<file path="config.mk">
export PLATFORM = asap7
export DESIGN_NAME = uart_tx_arbiter
export DESIGN_NICKNAME = d
export VERILOG_FILES = /design/src/rtl/uart_pkg.sv /design/src/rtl/uart_rr_pick.sv /design/src/rtl/uart_tx_arbiter.sv
export SDC_FILE = /design/constraint.sdc
export NUM_CORES = 1
export LEC_CHECK = 0
export BUFFER_PORTS_ARGS = -buffer_cell BUFx4_ASAP7_75t_R
export CAP_MARGIN = 20
export CELL_PAD_IN_SITES_DETAIL_PLACEMENT = 0
export CELL_PAD_IN_SITES_GLOBAL_PLACEMENT = 2
export CORE_MARGIN = 1
export CORE_UTILIZATION = 35
export CORNER = TC
export CTS_CLUSTER_DIAMETER = 40
export DETAILED_ROUTE_END_ITERATION = 16
export GPL_TIMING_DRIVEN = 0
export PLACE_DENSITY_LB_ADDON = 0.1
export SKIP_CTS_REPAIR_TIMING = 1
export SYNTH_ARGS = -nofsm -noshare
export SYNTH_HDL_FRONTEND = slang
export SYNTH_SLANG_ARGS = --single-unit
</file>
<file path="constraint.sdc">
# times in ps, capacitances in fF
create_clock -name clk -period 475 [get_ports clk]
set_clock_uncertainty 10 [all_clocks]
set_input_delay 95 -clock clk [delete_from_list [all_inputs] [get_ports clk]]
set_output_delay 95 -clock clk [all_outputs]
set_load 0.5 [all_outputs]
</file>
<file path="src/rtl/uart_pkg.sv">
// -----------------------------------------------------------------------------
// uart_pkg
// Shared constants and types for the UART transmit path. uart_send and
// uart_tx_arbiter both take their bit timing from DEFAULT_BIT_CYCLES, so the
// launch pacing and the serialiser stay in step.
//
// Contents:
//   FRAME_BITS          start + 8 data + stop bits per frame
//   DEFAULT_BIT_CYCLES  clock cycles per bit (100 MHz / 9600 baud)
//   tx_state_t          arbiter FSM state (IDLE, BUSY)
//   slot_cycles()       cycles from one launch to the earliest next launch
// -----------------------------------------------------------------------------
package uart_pkg;

    localparam int FRAME_BITS         = 10;
    localparam int DEFAULT_BIT_CYCLES = 10417;

    typedef enum logic {
        IDLE = 1'b0,
        BUSY = 1'b1
    } tx_state_t;

    // One frame plus the idle gap that follows it, in clock cycles.
    function automatic int slot_cycles(input int bit_cycles, input int gap_bits);
        return (FRAME_BITS + gap_bits) * bit_cycles;
    endfunction

endpackage

</file>
<file path="src/rtl/uart_rr_pick.sv">
// -----------------------------------------------------------------------------
// uart_rr_pick
// Combinational masked round-robin picker. Requests strictly above the
// pointer are tried first; if none, the lowest request overall wins, which is
// the wrap-around. When lock_en is set only lock_idx can be granted.
//
// Ports:
//   req        in  NUM_REQ  request vector
//   ptr        in  IDX_W    index of the previous winner
//   lock_en    in  1        restrict the grant to lock_idx
//   lock_idx   in  IDX_W    the locked requester
//   grant      out NUM_REQ  one-hot grant, or zero when nothing is eligible
//   grant_idx  out IDX_W    index of the granted requester
// -----------------------------------------------------------------------------
module uart_rr_pick
    import uart_pkg::*;
#(
    parameter int NUM_REQ = 3,
    parameter int IDX_W   = $clog2(NUM_REQ)
) (
    input  logic [NUM_REQ-1:0] req,
    input  logic [IDX_W-1:0]   ptr,
    input  logic               lock_en,
    input  logic [IDX_W-1:0]   lock_idx,
    output logic [NUM_REQ-1:0] grant,
    output logic [IDX_W-1:0]   grant_idx
);

    logic [NUM_REQ-1:0] masked;
    logic [IDX_W-1:0]   masked_idx;
    logic [IDX_W-1:0]   plain_idx;

    always_comb begin
        // NOTE: every variable gets a default before any branch; a path that
        // leaves one unassigned would infer a latch.
        masked     = '0;
        masked_idx = '0;
        plain_idx  = '0;
        grant      = '0;
        grant_idx  = '0;

        for (int i = 0; i < NUM_REQ; i++) begin
            masked[i] = req[i] && (i > int'(ptr));
        end

        // Scan downward so the lowest set bit is the one left standing.
        for (int i = NUM_REQ - 1; i >= 0; i--) begin
            if (masked[i]) masked_idx = IDX_W'(i);
            if (req[i])    plain_idx  = IDX_W'(i);
        end

        if (lock_en) begin
            grant_idx        = lock_idx;
            grant[lock_idx]  = req[lock_idx];
        end else if (|masked) begin
            grant_idx          = masked_idx;
            grant[masked_idx]  = 1'b1;
        end else if (|req) begin
            grant_idx         = plain_idx;
            grant[plain_idx]  = 1'b1;
        end
    end

endmodule

</file>
<file path="src/rtl/uart_tx_arbiter.sv">
// -----------------------------------------------------------------------------
// uart_tx_arbiter
// Shares one uart_send transmitter between NUM_REQ byte-stream requesters.
// Round-robin arbitration, with the grant locked to one requester until it
// presents a byte with req_last. Each accepted byte produces one single-cycle
// tx_valid pulse; the next launch is held off for a full frame plus gap.
//
// Parameters:
//   NUM_REQ     requesters, 2..8
//   BIT_CYCLES  clock cycles per UART bit
//   GAP_BITS    idle bit-times after each frame, 0..15
//
// Ports:
//   clk        in  1          rising-edge clock
//   rst_n      in  1          asynchronous active-low reset
//   req_valid  in  NUM_REQ    requester i has a byte
//   req_data   in  8*NUM_REQ  byte of requester i in [8i+7:8i]
//   req_last   in  NUM_REQ    byte ends requester i's message
//   req_ready  out NUM_REQ    one-hot or zero; accept on valid & ready
//   tx_valid   out 1          one-cycle launch pulse to uart_send
//   tx_data    out 8          launched byte, held until the next launch
//   busy       out 1          frame or gap in progress
//   grant_id   out IDX_W      last accepted requester
//   locked     out 1          grant locked mid-message
// -----------------------------------------------------------------------------
module uart_tx_arbiter
    import uart_pkg::*;
#(
    parameter int NUM_REQ    = 3,
    parameter int BIT_CYCLES = DEFAULT_BIT_CYCLES,
    parameter int GAP_BITS   = 1
) (
    input  logic                       clk,
    input  logic                       rst_n,
    input  logic [NUM_REQ-1:0]         req_valid,
    input  logic [8*NUM_REQ-1:0]       req_data,
    input  logic [NUM_REQ-1:0]         req_last,
    output logic [NUM_REQ-1:0]         req_ready,
    output logic                       tx_valid,
    output logic [7:0]                 tx_data,
    output logic                       busy,
    output logic [$clog2(NUM_REQ)-1:0] grant_id,
    output logic                       locked
);

    localparam int IDX_W = $clog2(NUM_REQ);
    localparam int SLOT  = slot_cycles(BIT_CYCLES, GAP_BITS);
    localparam int TMR_W = $clog2(SLOT);

    tx_state_t            state;
    tx_state_t            next_state;
    logic [TMR_W-1:0]     timer;
    logic [IDX_W-1:0]     rr_ptr;
    logic [NUM_REQ-1:0]   pick_grant;
    logic [IDX_W-1:0]     pick_idx;
    logic                 accept;

    uart_rr_pick #(
        .NUM_REQ (NUM_REQ),
        .IDX_W   (IDX_W)
    ) u_pick (
        .req       (req_valid),
        .ptr       (rr_ptr),
        .lock_en   (locked),
        .lock_idx  (grant_id),
        .grant     (pick_grant),
        .grant_idx (pick_idx)
    );

    // The picker only grants valid requesters, so any grant in IDLE is an
    // accepted byte.
    always_comb begin
        next_state = state;
        req_ready  = '0;
        accept     = 1'b0;
        case (state)
            IDLE: begin
                req_ready = pick_grant;
                accept    = |pick_grant;
                if (accept) next_state = BUSY;
            end
            BUSY: begin
                if (timer == '0) next_state = IDLE;
            end
        endcase
    end

    // The timer is loaded with SLOT-2 so BUSY covers launch cycles T+1 ..
    // T+SLOT-1 and the next acceptance can land exactly SLOT cycles later.
    // NOTE: sequential state is written with non-blocking assignments so every
    // register samples pre-edge values regardless of statement order.
    always_ff @(posedge clk or negedge rst_n) begin
        if (!rst_n) begin
            state    <= IDLE;
            timer    <= '0;
            tx_valid <= 1'b0;
            tx_data  <= 8'h00;
            rr_ptr   <= IDX_W'(NUM_REQ - 1);
            grant_id <= '0;
            locked   <= 1'b0;
        end else begin
            state    <= next_state;
            tx_valid <= accept;
            if (accept) begin
                tx_data  <= req_data[8*pick_idx +: 8];
                rr_ptr   <= pick_idx;
                grant_id <= pick_idx;
                locked   <= !req_last[pick_idx];
                timer    <= TMR_W'(SLOT - 2);
            end else if (state == BUSY && timer != '0) begin
                timer <= timer - 1'b1;
            end
        end
    end

    assign busy = (state == BUSY);

endmodule

</file>
==> reports/metrics.yaml <==
routing:
  vias_per_cell: 6.319
  postRouteAntennaNets: 0
  wirelength_um: 608
  post-route-drc-count: 0
  routedWlPerCell_um: 1.718
  via_count: 2237
  drt_iter0_markers: 53
  drt_pass1_iterations: 4
timing:
  rsz0062_at_grt: "false"
  setup_tns_ps: 0
  setup_ws_ps: 92.43
  hold_viol_final: 0
  setup_viol: 0
  slew_violations: 0
  finalCriticalPeriod_ps: 382.6
  finalCritPeriodShare_pct: 80.54
  clock.fmax_mhz: 2614
  max_slew_margin_pct: 75.49
  worstMarginPinSlew_ps: 78.42
  whs_ps: 39.57
clock_network:
  cts-root-buf: "BUFx2"
  clkTransAtPathRegs_ps: 33
  insertion_delay_ps: 52
  clock_sinks: 31
  htreeDepth: 2
  clockBufferDepth: 2
  cts_tree: "built"
  numCtsBuffers: 5
critical_path:
  end_kind: "output port"
  cpPeakStageDelay_ps: 60
  slowest_stage: "DFFASRHQNx1"
  cp.arrival_ps: 278
  critPathMaxFanout: 8
  crit_chain: "BUFx3, AND2x2, AO32x1, OA21x2, BUFx2, BUFx4"
  crit_type: "reg2out"
  startpoint_type: "register"
  worstPathRequired_ps: 370
yosys:
  ys_async_sr_fraction_pct: 100.0
  synth.top_cell.area_share_pct: 40.75
  synth.distinct_cells: 35
  synth_common_cells: "DFFASRHQNx1 (31), INVx1 (25), AND3x1 (21)"
  yosysMostFrequentCell: "DFFASRHQNx1"
  synth_comb_area_leader: "compound AO/OA/AOI/OAI gates"
  synth_flop_cell: "DFFASRHQNx1"
  synthSimpleGateAreaFrac_pct: 20.78
  synth_seq_area_share_pct: 40.75
  yosysTopAreaCell: "DFFASRHQNx1"
  synthCells: 204
  yosys_warnings: 1
  avgSynthCellArea_um2: 0.1414
  ys_seq_elements: 31
  synthTopCellsByArea: "DFFASRHQNx1 (41%), AND3x1 (6.4%), AO21x1 (5.2%)"
  synth_xor_area_share_pct: 1.112
  synth_compound_area_share_pct: 28.26
  synthAdderAreaFrac_pct: 0
  syn_area_um2: 28.84
die:
  io_pins: 48
  initial_core_util_pct: 35.89
  die_h_um: 11.08
  chipWidth_um: 11.08
  core_area_um2: 80.35
  fp.dieArea_um2: 122.7
  std_cell_rows: 33
run:
  cap_violations: 0
global_routing:
  grt_max_degree: 32
  grt_pass1_wl_um: 980
  grt_pass1_vias: 2193
  grt-ovfl-total: 0
  grt.total_usage_pct: 6.243
place:
  dp_slack_ps: 97.71
  dp_hpwl_um: 457.3
  placedCellCount: 346
  io_buffer_count: 46
  globalplace.congestion: 0.5107
cells_and_area:
  antenna_cells: 0
  fin_cells: 354
  nets: 319
  area_growth_pct: 30.33
  layout-drive-gt1-share_pct: 38.54
power_and_ir_drop:
  p_per_area_nw_per_um2: 3153
  peakVddDrop_mv: 1.275
  leakage_nw: 35.28
worst_hold_path:
  hp-class: "in2async"
run_status:
  status: "complete, no violations"
## kinds of logic after synthesis
logic type	after synthesis
AOI/OAI and AO/OA	70
and+or+nand+nor	59
buffers and inverters	41
DFF	31
xor gates and xnor gates	2
other	1
## where the power goes
group          total (mW)  switching (mW)  internal (mW)
combinational      0.0124         0.00552        0.00681
sequential         0.0505               0         0.0505
clock              0.0556          0.0283         0.0274
total               0.119          0.0338         0.0847
## worst paths after layout
| kind | startpoint | endpoint | slack (ps) | cells after the start |
|---|---|---|---|---|
| min reg2reg | timer[10] | timer[10] | 48 | 1 |
| max | locked | req_ready[2] | 92 | 6 |
| min | rst_n | timer[5] | 40 | 1 |
| min in group clk | timer[10] | timer[10] | 48 | 1 |
| max in group asynchronous | rst_n | rr_ptr[1] | 363 | 1 |
| max reg2reg | timer[1] | timer[6] | 108 | 6 |
## through the flow
stage          util [%]  power (mW)  cell area [um^2]
2_1_floorplan         -     0.05609             30.15
3_3_place_gp      45.76     0.06478             36.77
3_5_place_dp      45.76     0.06477             36.77
4_1_cts           46.78      0.1194             37.59
5_1_grt           46.78      0.1223             37.59
6_report          46.78      0.1185             37.59
## worst max-delay path: cells and delay by family (launching register included)
| kind | cells | cell delay, ps |
|---|---|---|
| buf+inv | 3 | 81 |
| compound gates | 2 | 55 |
| simple gates | 1 | 30 |
| flops | 1 | 60 |
## layout make-up
type / instances / area [um^2]
plain buffers: 14 / 1.371
multi-input cells: 131 / 14.46
clock inverters: 1 / 0.07290
fillers: 459 / 42.76
well taps: 66 / 1.925
tie cells: 31 / 1.356
flip-flops and latches: 31 / 11.75
repair buffers: 46 / 4.695
inverters: 27 / 1.210
clock buffers: 7 / 0.7436
## cell usage in the layout, fill, tap and decap left out, types with 2 or more instances in the layout
cell type,instances
XOR2x2,2
AND5x1,2
AO221x2,2
BUFx4,46
AND3x1,21
OA211x2,4
TIEHIx1,31
AND5x2,2
INVx1,25
BUFx2,11
AOI21x1,7
BUFx6f,4
AND2x2,5
BUFx3,4
NAND2x1,4
AO221x1,9
AO21x1,17
AOI22x1,3
INVx2,2
AND4x2,5
DFFASRHQNx1,31
NOR2x1,10
OA21x2,14
AOI211x1,2
OAI21x1,3
OR3x1,5
AO21x2,3
OAI22x1,2
AO32x1,2
## registers in the layout, summed over array words and instances (netlist names)
register	flops
tx_data	8
tx_valid	1
timer	17
grant_id	2
locked	1
busy	1
rr_ptr	1
## layer usage
metal  vias up  global-route usage, %  wire (um)
M5           0                  2.594         34
M1         872                      -          -
M7           -                      0          0
M6           0                      0          0
M4          36                  2.267         51
M2        1222                  14.30        246
M3         107                  11.58        276
(Power assumes the default switching activity.)
